**src/rtl/gpu_pkg.sv**
```systemverilog
// Shared constants, config payload types and pixel helpers for the scope display pipeline.
package gpu_pkg;

  localparam int unsigned H_VIS   = 800;
  localparam int unsigned H_FP    = 40;
  localparam int unsigned H_SYNC  = 128;
  localparam int unsigned H_BP    = 88;
  localparam int unsigned H_TOTAL = H_VIS + H_FP + H_SYNC + H_BP;

  localparam int unsigned V_VIS   = 600;
  localparam int unsigned V_FP    = 1;
  localparam int unsigned V_SYNC  = 4;
  localparam int unsigned V_BP    = 23;
  localparam int unsigned V_TOTAL = V_VIS + V_FP + V_SYNC + V_BP;

  localparam int unsigned H_CNT_W    = 11;
  localparam int unsigned V_CNT_W    = 10;
  localparam int unsigned COORD_W    = 10;
  localparam int unsigned RGB_W      = 12;
  localparam int unsigned CFG_ADDR_W = 2;
  localparam int unsigned EN_W       = 3;

  localparam int unsigned EN_GRID   = 0;
  localparam int unsigned EN_WAVE   = 1;
  localparam int unsigned EN_CURSOR = 2;

  localparam logic [CFG_ADDR_W-1:0] CFG_ADDR_GRID   = 2'd0;
  localparam logic [CFG_ADDR_W-1:0] CFG_ADDR_WAVE   = 2'd1;
  localparam logic [CFG_ADDR_W-1:0] CFG_ADDR_CURSOR = 2'd2;
  localparam logic [CFG_ADDR_W-1:0] CFG_ADDR_EN     = 2'd3;

  localparam logic [RGB_W-1:0] DEF_GRID_RGB   = 12'h444;
  localparam logic [RGB_W-1:0] DEF_WAVE_RGB   = 12'h0F0;
  localparam logic [RGB_W-1:0] DEF_CURSOR_RGB = 12'hFF0;
  localparam logic [RGB_W-1:0] BG_RGB         = 12'h000;
  localparam logic [EN_W-1:0]  DEF_EN         = 3'b111;

  typedef struct packed {
    logic [CFG_ADDR_W-1:0] addr;
    logic [RGB_W-1:0]      data;
  } cfg_wr_t;

  typedef struct packed {
    logic [RGB_W-1:0] grid;
    logic [RGB_W-1:0] wave;
    logic [RGB_W-1:0] cursor;
    logic [EN_W-1:0]  en;
  } disp_cfg_t;

  localparam disp_cfg_t DEF_CFG = '{
    grid:   DEF_GRID_RGB,
    wave:   DEF_WAVE_RGB,
    cursor: DEF_CURSOR_RGB,
    en:     DEF_EN
  };

  // Fold one config write into the active configuration.
  function automatic disp_cfg_t cfg_apply(input disp_cfg_t cur, input cfg_wr_t wr);
    disp_cfg_t nxt;
    nxt = cur;
    case (wr.addr)
      CFG_ADDR_GRID:   nxt.grid   = wr.data;
      CFG_ADDR_WAVE:   nxt.wave   = wr.data;
      CFG_ADDR_CURSOR: nxt.cursor = wr.data;
      default:         nxt.en     = wr.data[EN_W-1:0];
    endcase
    return nxt;
  endfunction

  // Fixed-priority layer pick: cursor over wave over grid over background.
  function automatic logic [RGB_W-1:0] layer_pick(input disp_cfg_t cfg, input logic hit_grid,
                                                  input logic hit_wave, input logic hit_cursor);
    logic [RGB_W-1:0] px;
    px = BG_RGB;
    if (cfg.en[EN_CURSOR] && hit_cursor)    px = cfg.cursor;
    else if (cfg.en[EN_WAVE] && hit_wave)   px = cfg.wave;
    else if (cfg.en[EN_GRID] && hit_grid)   px = cfg.grid;
    return px;
  endfunction

endpackage

```
**src/rtl/gpu_video_timing.sv**
```systemverilog
// Horizontal/vertical raster counters and the raw timing strobes derived from them.
module gpu_video_timing
  import gpu_pkg::*;
#(
  parameter int unsigned H_VISIBLE = H_VIS,
  parameter int unsigned H_FRONT   = H_FP,
  parameter int unsigned H_SYNC_W  = H_SYNC,
  parameter int unsigned H_BACK    = H_BP,
  parameter int unsigned V_VISIBLE = V_VIS,
  parameter int unsigned V_FRONT   = V_FP,
  parameter int unsigned V_SYNC_W  = V_SYNC,
  parameter int unsigned V_BACK    = V_BP
) (
  input  logic               clk,
  input  logic               rst,
  output logic [COORD_W-1:0] row,
  output logic [COORD_W-1:0] col,
  output logic               visible,
  output logic               hsync_raw,
  output logic               vsync_raw,
  output logic               vblank_start,
  output logic               frame_origin
);

  localparam int unsigned H_TOT = H_VISIBLE + H_FRONT + H_SYNC_W + H_BACK;
  localparam int unsigned V_TOT = V_VISIBLE + V_FRONT + V_SYNC_W + V_BACK;

  localparam logic [H_CNT_W-1:0] H_LAST    = H_CNT_W'(H_TOT - 1);
  localparam logic [H_CNT_W-1:0] H_VIS_END = H_CNT_W'(H_VISIBLE);
  localparam logic [H_CNT_W-1:0] HS_FIRST  = H_CNT_W'(H_VISIBLE + H_FRONT);
  localparam logic [H_CNT_W-1:0] HS_LAST   = H_CNT_W'(H_VISIBLE + H_FRONT + H_SYNC_W - 1);

  localparam logic [V_CNT_W-1:0] V_LAST    = V_CNT_W'(V_TOT - 1);
  localparam logic [V_CNT_W-1:0] V_VIS_END = V_CNT_W'(V_VISIBLE);
  localparam logic [V_CNT_W-1:0] VS_FIRST  = V_CNT_W'(V_VISIBLE + V_FRONT);
  localparam logic [V_CNT_W-1:0] VS_LAST   = V_CNT_W'(V_VISIBLE + V_FRONT + V_SYNC_W - 1);

  logic [H_CNT_W-1:0] h_cnt;
  logic [V_CNT_W-1:0] v_cnt;

  // Raster scan: h wraps every line, v advances on each h wrap.
  always_ff @(posedge clk) begin
    if (rst) begin
      h_cnt <= '0;
      v_cnt <= '0;
    end else if (h_cnt == H_LAST) begin
      h_cnt <= '0;
      v_cnt <= (v_cnt == V_LAST) ? '0 : v_cnt + V_CNT_W'(1);
    end else begin
      h_cnt <= h_cnt + H_CNT_W'(1);
    end
  end

  always_comb begin
    visible      = (h_cnt < H_VIS_END) && (v_cnt < V_VIS_END);
    row          = visible ? COORD_W'(v_cnt) : '0;
    col          = visible ? h_cnt[COORD_W-1:0] : '0;
    hsync_raw    = (h_cnt >= HS_FIRST) && (h_cnt <= HS_LAST);
    vsync_raw    = (v_cnt >= VS_FIRST) && (v_cnt <= VS_LAST);
    vblank_start = (h_cnt == '0) && (v_cnt == V_VIS_END);
    frame_origin = (h_cnt == '0) && (v_cnt == '0);
  end

endmodule

```
**src/rtl/gpu_display_scheduler.sv**
```systemverilog
// Display sequencer: drives raster coordinates, composites layer hits into RGB444 and
// holds a one-entry config slot that is committed only at vblank start.
module gpu_display_scheduler
  import gpu_pkg::*;
#(
  parameter int unsigned H_VISIBLE = H_VIS,
  parameter int unsigned H_FRONT   = H_FP,
  parameter int unsigned H_SYNC_W  = H_SYNC,
  parameter int unsigned H_BACK    = H_BP,
  parameter int unsigned V_VISIBLE = V_VIS,
  parameter int unsigned V_FRONT   = V_FP,
  parameter int unsigned V_SYNC_W  = V_SYNC,
  parameter int unsigned V_BACK    = V_BP
) (
  input  logic                  clk,
  input  logic                  rst,
  output logic [COORD_W-1:0]    row,
  output logic [COORD_W-1:0]    col,
  input  logic                  on_grid,
  input  logic                  on_wave,
  input  logic                  on_cursor,
  input  logic                  cfg_valid,
  output logic                  cfg_ready,
  input  logic [CFG_ADDR_W-1:0] cfg_addr,
  input  logic [RGB_W-1:0]      cfg_data,
  output logic [RGB_W-1:0]      rgb,
  output logic                  de,
  output logic                  hsync,
  output logic                  vsync,
  output logic                  frame_start
);

  logic             visible;
  logic             hsync_raw;
  logic             vsync_raw;
  logic             vblank_start;
  logic             frame_origin;
  logic             pending;
  cfg_wr_t          pend_wr;
  disp_cfg_t        active_cfg;
  logic             cfg_accept_c;
  logic [RGB_W-1:0] pixel_c;

  gpu_video_timing #(
    .H_VISIBLE (H_VISIBLE),
    .H_FRONT   (H_FRONT),
    .H_SYNC_W  (H_SYNC_W),
    .H_BACK    (H_BACK),
    .V_VISIBLE (V_VISIBLE),
    .V_FRONT   (V_FRONT),
    .V_SYNC_W  (V_SYNC_W),
    .V_BACK    (V_BACK)
  ) u_timing (
    .clk          (clk),
    .rst          (rst),
    .row          (row),
    .col          (col),
    .visible      (visible),
    .hsync_raw    (hsync_raw),
    .vsync_raw    (vsync_raw),
    .vblank_start (vblank_start),
    .frame_origin (frame_origin)
  );

  assign cfg_ready    = !pending && !rst;
  assign cfg_accept_c = cfg_valid && cfg_ready;

  // Commit and accept are exclusive: accept needs an empty slot, commit needs a full one.
  always_ff @(posedge clk) begin
    if (rst) begin
      pending    <= 1'b0;
      pend_wr    <= '0;
      active_cfg <= DEF_CFG;
    end else if (vblank_start && pending) begin
      active_cfg <= cfg_apply(active_cfg, pend_wr);
      pending    <= 1'b0;
    end else if (cfg_accept_c) begin
      pending    <= 1'b1;
      pend_wr    <= '{addr: cfg_addr, data: cfg_data};
    end
  end

  assign pixel_c = visible ? layer_pick(active_cfg, on_grid, on_wave, on_cursor) : BG_RGB;

  // Single output stage keeps rgb and the timing strobes aligned.
  always_ff @(posedge clk) begin
    if (rst) begin
      rgb         <= '0;
      de          <= 1'b0;
      hsync       <= 1'b0;
      vsync       <= 1'b0;
      frame_start <= 1'b0;
    end else begin
      rgb         <= pixel_c;
      de          <= visible;
      hsync       <= hsync_raw;
      vsync       <= vsync_raw;
      frame_start <= frame_origin;
    end
  end

endmodule

```
**config.mk**
```make
export PLATFORM = asap7
export DESIGN_NAME = gpu_display_scheduler
export DESIGN_NICKNAME = d
export VERILOG_FILES = /design/src/rtl/gpu_pkg.sv /design/src/rtl/gpu_video_timing.sv /design/src/rtl/gpu_display_scheduler.sv
export SDC_FILE = /design/constraint.sdc
export NUM_CORES = 1
export LEC_CHECK = 0
export BUFFER_PORTS_ARGS = -buffer_cell BUFx2_ASAP7_75t_R
export CORE_ASPECT_RATIO = 0.8
export CORE_MARGIN = 1
export CORE_UTILIZATION = 40
export CORNER = TC
export CTS_CLUSTER_DIAMETER = 15
export DETAILED_ROUTE_END_ITERATION = 8
export GPL_ROUTABILITY_DRIVEN = 1
export PLACE_DENSITY_LB_ADDON = 0.12
export SYNTH_ARGS = -nofsm -noshare
export SYNTH_HDL_FRONTEND = slang
export SYNTH_SLANG_ARGS = --single-unit
```
**constraint.sdc**
```tcl
# times in ps, capacitances in fF
create_clock -name clk -period 340 [get_ports clk]
set_clock_uncertainty 15 [all_clocks]
set_input_delay 68 -clock clk [delete_from_list [all_inputs] [get_ports clk]]
set_output_delay 68 -clock clk [all_outputs]
set_load 5 [all_outputs]
```
==> results.md, run 1 <==
- Status: finished, violations left
- Failing checks: setup timing
- Worst slack, placed: about 22 ps
- Worst endpoint data arrival time: between 200 and 300 ps
- Slew Limit Fails: 0
- HPWL Detailed: about 1200 µm
- Synth Register Bits: between 90 and 100
- Max Fclk: 2620 MHz
- CP delay by family, top: simple AND/OR/NAND/NOR gates
- Area growth, synth to finish: 12.9%
- CP bufs+invs: 2
- Clk sink count: between 90 and 100
- Max incr delay on CP: 65 ps
- RSZ-0062 raised after global routing: true
- Tot Pwr: about 590 µW
- Ys flop type: DFFHQNx1
- Total CTS buffers: 9
- Hold EP: pend_wr[10]
- Yosys warnings: 1
- DRC violations left: 0
- Critical path class: reg2out
- Final setup violation count: 19
- Post-synthesis cell area: between 70 and 80 µm²
- Crit path cell chain: OR2x2, AOI21x1, OR4x1, BUFx10, NOR2x1, BUFx3
- Die Ht: between 10 and 15 µm
- Element type at the critical path start: flop
- Starting Density: roughly two fifths
- M3 wire length: ~660 µm
- Inserted Diodes: 0
- CP max FO: 19
- Peak VDD IR: 3510 µV
- TritonRoute pass-1 iters: 4
- Post-synth top area cell: DFFHQNx1
- Vias: 5157
- Row count: 43
- Hold_sp: cfg_data[10]
- Reg-to-reg slack, setup: roughly 24 ps
- Syn avg cell area: 0.136 µm²
- Dominant cells by area after synthesis: DFFHQNx1 37%, AOI211x1 8.1%, AO31x2 6.2%
- Clock tree buffer depth: 2
- Clock slew at reported path FFs: 28 ps
- Slew HR: a little under three fifths
- Fin Hold WS: roughly 5.2 ps
- Avg WL per Cell: 2.38 µm
- Final wirelength: 1620 µm
- Skew-Pair Late Insertion Delay: roughly 67 ps
- Worst Hold Class: in2reg
- Mapped Cells: around 530
- Min Tclk post-route: 382 ps
- CTS tree: built
- Slew @ Worst Pin: between 100 and 150 ps
- DRT M2 WL: around 780 µm
- Crit. End Element: output port
- Total gr overflow: 0
- Core area: ~170 µm²
- Cell with the most instances after synthesis: DFFHQNx1
- Worst r2r path cells: 5
- First-pass GRT wire length: 2450 µm
- Power Dens Cells: around 7300 nW/µm²
- Placer Congestion: approximately 0.55
- Hold Crit Depth: 2
- Max stage delay cell, worst path: DFFHQNx1
- Layout cell share with drive strength beyond 1: between 30% and 40%
- Setup ws final: -42.0 ps
- Fin area: around 80 µm²
- Post-synth cell types: 33
- # fillers: 883
- Htree depth: 3
- Static Leakage: between 70 and 80 nW
- R2r endpoint: active_cfg[15]
- Critical Path RT: between 200 and 300 ps
- Post-synthesis async set-or-reset flop share: 0%
- Die area: around 240 µm²
- Hold Vio Cnt, Final: 0
- Share of the synthesized area in the top cell type: a little under two fifths
- CTS root buf: BUFx4
- Nets: between 600 and 700
- Post-synthesis sequential area ratio: 37.1%
- GRT Overall Usage: between 8 and 9%
- DR iter-0 viols: between 100 and 150
- Uppermost layer routed: M5
- Port Buffers: 56
- WL M4: 148 µm
- Placed Area: 77.0 µm²
- Largest net degree at the start of global routing: 42
- Die W: between 15 and 20 µm
- Syn_nets: around 550
- DRT antenna net count: 0
- MaxCap Viol Count: 0
- Ports: 57
- Vias in the first global route: approximately 4500
- Synth cell count leaders: 91 x DFFHQNx1, 63 x INVx1, 44 x BUFx2, 35 x AND4x1, 33 x AOI211x1
- Post-DR vias/cell: between 7 and 8
- Worst r2r src: u_timing.v_cnt[9]
- Final period util: 112%
## through the flow
step / utilization, % / TNS (ps) / instances
floorplan: - / -25.2 / 526
detailed placement: 44.5 / 0 / 648
global route: 46.7 / -937 / 680
global placement: 44.5 / 0 / 648
finish: 46.7 / -704 / 680
CTS: 46.1 / -759 / 668
## kinds of logic after synthesis
kind of cell / synth area share (%)
buf+inv: 10.5
compound gates: 25.9
flops: 37.1
xor+xnor: 1.81
simple gates: 24.8
## layer usage
| metal | vias to the layer above | global-route usage, % |
|---|---|---|
| M7 | - | 0 |
| M3 | 299 | 13.2 |
| M2 | 2793 | 22.9 |
| M6 | 0 | 0 |
| M5 | 0 | 1.73 |
| M1 | 2036 | - |
| M4 | 29 | 3.13 |
## repair_timing
action	CTS	global route
pin swaps	1	4
setup buffers	4	1
hold endpoints to repair	0	11
resized for setup	28	1
endpoints found under the setup margin	20	20
hold buffers	0	11
## registers in the layout, summed over array words and instances, names as in the netlist
name            cells
pend_wr            14
vsync               1
u_timing.h_cnt     11
frame_start         1
pending             1
active_cfg         39
u_timing.v_cnt     10
de                  1
rgb                12
hsync               1
## cell usage in the layout, fill, tap and decap left out, types with 2 or more instances in the layout
cell type / Yosys / routed
OR4x1: 15 / 15
BUFx6f: 4 / 4
AND2x2: 12 / 12
INVx6: 0 / 2
OA21x2: 5 / 5
AND5x1: 4 / 4
BUFx3: 8 / 58
OR3x1: 12 / 12
OR5x1: 27 / 27
AOI21x1: 2 / 2
OR2x2: 3 / 3
XOR2x2: 4 / 4
OA22x2: 12 / 12
AO21x1: 32 / 32
AO31x2: 19 / 19
INVx1: 63 / 62
AND4x1: 35 / 35
NOR2x2: 0 / 3
AOI211x1: 33 / 33
NOR2x1: 22 / 19
BUFx4: 0 / 9
XNOR2x2: 3 / 3
BUFx2: 44 / 47
BUFx10: 0 / 2
AND3x1: 30 / 30
DFFHQNx1: 91 / 90
OA211x2: 16 / 16
NAND2x1: 13 / 13
OAI21x1: 6 / 6
NOR3x1: 3 / 3
## worst max path at each step
stage / start / to / slack (ps) / cells after the start
final: u_timing.v_cnt[9] / row[6] / -42 / 6
after floorplan: u_timing.h_cnt[8] / row[2] / -4 / 7
after detailed placement: u_timing.v_cnt[9] / row[3] / 22 / 6
after global routing: u_timing.v_cnt[9] / row[3] / -55 / 6
after CTS: u_timing.h_cnt[8] / row[3] / -44 / 6
after global placement: u_timing.h_cnt[8] / row[7] / 26 / 6
## power by group
part | internal (mW) | switching (mW)
logic | 0.0255 | 0.0460
registers | 0.321 | 0.00501
clock network | 0.0750 | 0.118
## cell type report
class | count | area (µm²) | share of cell area, %
Clock buffer | 11 | 1.24 | 1.53
Clock inverter | 5 | 0.729 | 0.903
Inverter | 63 | 2.77 | 3.43
Multi-Input combinational cell | 314 | 37.7 | 46.7
Sequential cell | 91 | 26.6 | 32.9
Tap cell | 86 | 2.51 | 3.11
Timing Repair Buffer | 110 | 9.29 | 11.5
Note: power is estimated with default switching activity, not from simulation.
==> inputs of run 2 (changes only) <==
- BUFFER_PORTS_ARGS: -buffer_cell BUFx2_ASAP7_75t_R -> default
- DONT_BUFFER_PORTS: default -> 1
==> results.md, run 2 (synthesis results as in run 1) <==
- Post-DR vias/cell: between 7 and 8
- HPWL Detailed: 1150 µm
- Largest register FFs: 39
- GRT Overall Usage: under 10%
- Inserted Diodes: 0
- Status: finished, violations left
- Hold Crit Depth: 2
- Failing checks: setup timing
- Fin cells: ~660
- Crit path cell chain: OR2x2, AOI21x1, OR4x1, BUFx6f, NOR2x1, BUFx3
- DRC violations left: 0
- Critical path class: reg2out
- M3 wire length: ~650 µm
- Final Util: ~46%
- Min Tclk post-route: 384 ps
- Largest regs: active_cfg (39), pend_wr (14), rgb (12)
- Clock slew at reported path FFs: ~31 ps
- Uppermost layer routed: M5
- Ports: 57
- Critical Path RT: 257 ps
- Worst endpoint data arrival time: 301 ps
- Vias: between 5000 and 6000
- Hold Vio Cnt, Final: 0
- TritonRoute pass-1 iters: 4
- Avg WL per Cell: about 2.5 µm
- Nets: 590
- Final period util: 113%
- Most common cell after layout, fill and taps aside: DFFHQNx1
- Final wirelength: 1630 µm
- Hold_sp: rst
- Die W: ~17 µm
- Total gr overflow: 0
- Most flops, register: active_cfg
- Skew-Pair Late Insertion Delay: just under 70 ps
- Worst r2r src: u_timing.v_cnt[5]
- Slew Limit Fails: 0
- Max incr delay on CP: about 70 ps
- Element type at the critical path start: flop
- Die area: 237 µm²
- Layout cell share with drive strength beyond 1: about 34%
- Worst Hold Class: in2reg
- DR iter-0 viols: between 100 and 150
- Worst r2r path cells: 5
- Port Buffers: 0
- Core area: between 150 and 200 µm²
- DRT M2 WL: ~760 µm
- Placer Congestion: 0.552
- Max stage delay cell, worst path: DFFHQNx1
- Final setup violation count: 20
- R2r endpoint: active_cfg[11]
- CTS tree: built
- Commonest cells after routing, fill and taps aside: 91 x DFFHQNx1, 61 x INVx1, 48 x BUFx3, 35 x AND4x1, 33 x AOI211x1
- Max Fclk: 2600 MHz
- Power Dens Cells: 7370 nW/µm²
- Total CTS buffers: 9
- Largest net degree at the start of global routing: 42
- Row count: 43
- Static Leakage: roughly 75 nW
- Vias in the first global route: 4587
- Die Ht: approximately 14 µm
- # fillers: 869
- Crit. End Element: output port
- Peak VDD IR: roughly 3500 µV
- Starting Density: around 41%
- Setup ws final: -44.3 ps
- Slew @ Worst Pin: 202 ps
- CTS root buf: BUFx4
- RSZ-0062 raised after global routing: true
- Clock tree buffer depth: 2
- Area growth, synth to finish: 12.0%
- CP max FO: 12
- Hold EP: u_timing.v_cnt[3]
- MaxCap Viol Count: 0
- Reg-to-reg slack, setup: between 30 and 40 ps
- DRT antenna net count: 0
- Fin area: ~80 µm²
- First-pass GRT wire length: between 2000 and 3000 µm
- Clk sink count: about 90
- Placed Area: 74.6 µm²
- Placed insts: between 600 and 700
- Htree depth: 3
- WL M4: around 200 µm
- Slew HR: about 37%
[run 2: cell types whose count changed in the layout (fill, tap and decap cells not counted), sizes merged]
cell,before,now
CKINVDC,1,2
BUF,121,100
INV,67,68
[run 2: critical path, delay by kind of cell (launching register included)]
family	cells	cell delay (ps)
and+or+nand+nor	3	93
buffers and inverters	2	54
DFF	1	70
AOI/OAI and AO/OA	1	11
[run 2: repair_timing]
item / CTS / global route
pin swaps: 1 / 2
endpoints found under the setup margin: 20 / 20
hold buffers: 26 / 6
setup buffers: 3 / 0
endpoints found under the hold margin: 58 / 6
resized for setup: 19 / 3
[run 2: where the power goes]
part	internal, mW	switching [mW]
clock network	0.0642	0.131
registers	0.321	0.00513
logic	0.0232	0.0451
total	0.409	0.182
[run 2: per-stage QoR]
step	TNS [ps]	power (mW)	hold WS, ps	setup slack, ps
2_1_floorplan	-25.2	0.396	41.1	-3.59
3_3_place_gp	0	0.399	42.7	22.5
3_5_place_dp	0	0.399	42.7	14.5
4_1_cts	-824	0.593	0.0613	-45.2
5_1_grt	-1038	0.608	0.667	-56.3
6_report	-798	0.590	4.34	-44.3
[run 2: final cells by class]
cell class | instances | area [µm²] | area share [%]
Sequential cell | 91 | 26.5 | 33.1
Inverter | 63 | 2.78 | 3.48
Timing Repair Buffer | 91 | 8.14 | 10.2
Tap cell | 86 | 2.51 | 3.13
Clock buffer | 9 | 0.919 | 1.15
Clock inverter | 7 | 1.27 | 1.58
Multi-Input combinational cell | 314 | 38.0 | 47.4
[run 2: worst max-delay path by stage]
stage	endpoint	slack, ps	from	depth (start not counted)
6_report	col[3]	-44	u_timing.v_cnt[9]	6
5_1_grt	col[2]	-56	u_timing.v_cnt[9]	6
4_1_cts	col[3]	-45	u_timing.v_cnt[9]	6
3_5_place_dp	col[3]	14	u_timing.v_cnt[9]	6
3_3_place_gp	col[5]	23	u_timing.v_cnt[9]	6
2_1_floorplan	row[2]	-4	u_timing.h_cnt[8]	7
[run 2: routing by layer]
layer  GRT usage (%)  up-vias
M7                 0        -
M6                 0        0
M5              1.26        0
M4              4.30       30
M3              13.2      375
M2              23.1     2860
M1                 -     1997
==> inputs of run 3 (changes only) <==
- CORE_ASPECT_RATIO: 0.8 -> default
==> results.md, run 3 (synthesis results as in run 1) <==
- DRC violations left: 0
- Core area: between 150 and 200 µm²
- Slew Limit Fails: 0
- Vias in the first global route: about 4700
- Avg WL per Cell: roughly 2.5 µm
- Slew HR: about 32%
- Worst endpoint data arrival time: between 200 and 300 ps
- Peak VDD IR: between 2000 and 2500 µV
- Final Util: a little under half
- Largest register FFs: 39
- Tot Pwr: ~600 µW
- Critical Path RT: approximately 260 ps
- MaxCap Viol Count: 0
- Die W: about 15 µm
- Max Fclk: roughly 2700 MHz
- Area growth, synth to finish: 12.2%
- Skew-Pair Late Insertion Delay: roughly 67 ps
- Vias: between 5000 and 6000
- Final wirelength: 1690 µm
- Largest net degree at the start of global routing: 42
- Setup ws final: -35.9 ps
- Element type at the critical path start: flop
- Min Tclk post-route: about 380 ps
- Static Leakage: about 75 nW
- DRT M2 WL: 734 µm
- Final period util: 111%
- Status: finished, violations left
- Commonest cells after routing, fill and taps aside: 90 x DFFHQNx1, 62 x INVx1, 52 x BUFx3, 35 x AND4x1, 33 x AOI211x1
- HPWL Detailed: 1160 µm
- Clock slew at reported path FFs: 30 ps
- Largest regs: active_cfg (39), pend_wr (14), rgb (12)
- Row count: a little under 50
- Post-DR vias/cell: between 7 and 8
- Die area: roughly 240 µm²
- Clk sink count: 91
- Failing checks: setup timing
- Final setup violation count: 19
- CTS tree: built
- Critical path class: reg2out
- TritonRoute pass-1 iters: 3
- Ports: between 50 and 60
- Power Dens Cells: roughly 7400 nW/µm²
- RSZ-0062 raised after global routing: true
- Crit path cell chain: OR3x1, NAND2x1, OR4x1, BUFx6f, NOR2x1, BUFx3
- Max stage delay cell, worst path: DFFHQNx1
- CP max FO: 8
- Most flops, register: active_cfg
- Worst Hold Class: in2reg
- Port Buffers: 0
- GRT Overall Usage: 8.87%
- Crit. End Element: output port
- Placer Congestion: about 0.56
- Hold Vio Cnt, Final: 0
- Clock tree buffer depth: 2
- Fin area: 80.3 µm²
- Nets: just under 600
- WL M4: 144 µm
- Layout cell share with drive strength beyond 1: 34.0%
- M3 wire length: just under 800 µm
- Total CTS buffers: 9
- First-pass GRT wire length: 2580 µm
- Setup TNS: -581 ps
- Inserted Diodes: 0
- Starting Density: about two fifths
- Total gr overflow: 0
- DRT antenna net count: 0
- Most common cell after layout, fill and taps aside: DFFHQNx1
- Slew @ Worst Pin: about 220 ps
- Htree depth: 3
- CP bufs+invs: 2
- DR iter-0 viols: 100
- Uppermost layer routed: M5
- Placed Area: 74.9 µm²
- Die Ht: about 15 µm
- CP delay by family, top: simple AND/OR/NAND/NOR gates
- Max incr delay on CP: ~68 ps
- CTS root buf: BUFx4
run 3: area by class of cell:
type | count | area (µm²)
Fill cell | 879 | 96.2
Multi-Input combinational cell | 314 | 38.0
Sequential cell | 91 | 26.6
Timing Repair Buffer | 93 | 8.34
Tap cell | 98 | 2.86
Inverter | 63 | 2.77
Clock buffer | 11 | 1.24
Clock inverter | 5 | 0.539
run 3: power by group:
group	switching [mW]	internal (mW)	total [mW]
logic	0.0455	0.0244	0.0699
registers	0.00576	0.321	0.327
clock network	0.123	0.0755	0.198
total	0.174	0.421	0.595
run 3: path summary, 6_finish.rpt:
check                                       to              start  cells after the start  slack (ps)
worst max-delay path                    col[6]  u_timing.h_cnt[8]                      6         -36
worst min-delay path                pend_wr[5]        cfg_data[5]                      2           5
worst max register to register  active_cfg[36]  u_timing.h_cnt[9]                      6          11
worst min register to register  active_cfg[15]     active_cfg[15]                      1          43
run 3: per-stage QoR:
step	instances	setup WS (ps)	hold slack, ps
after floorplan	526	-3.59	41.1
after global placement	622	22.7	42.8
after detailed placement	622	18.4	43.2
after CTS	661	-40.9	0.109
after global routing	675	-47.7	0.129
final	675	-35.9	5.03
run 3: timing repair:
action                     in CTS  in global routing
hold buffers                   17                 13
setup endpoints to repair      20                 21
gates resized for setup        18                  5
hold endpoints to repair       56                 16
setup buffers                   6                  1
cloned                          0                  0
pin swaps                       3                  7
run 3: metal layers:
layer | up-vias | global-route usage [%]
M7 | - | 0
M6 | 0 | 0
M5 | 0 | 2.41
M4 | 52 | 3.07
M3 | 257 | 15.9
M2 | 2798 | 22.2
M1 | 2002 | -
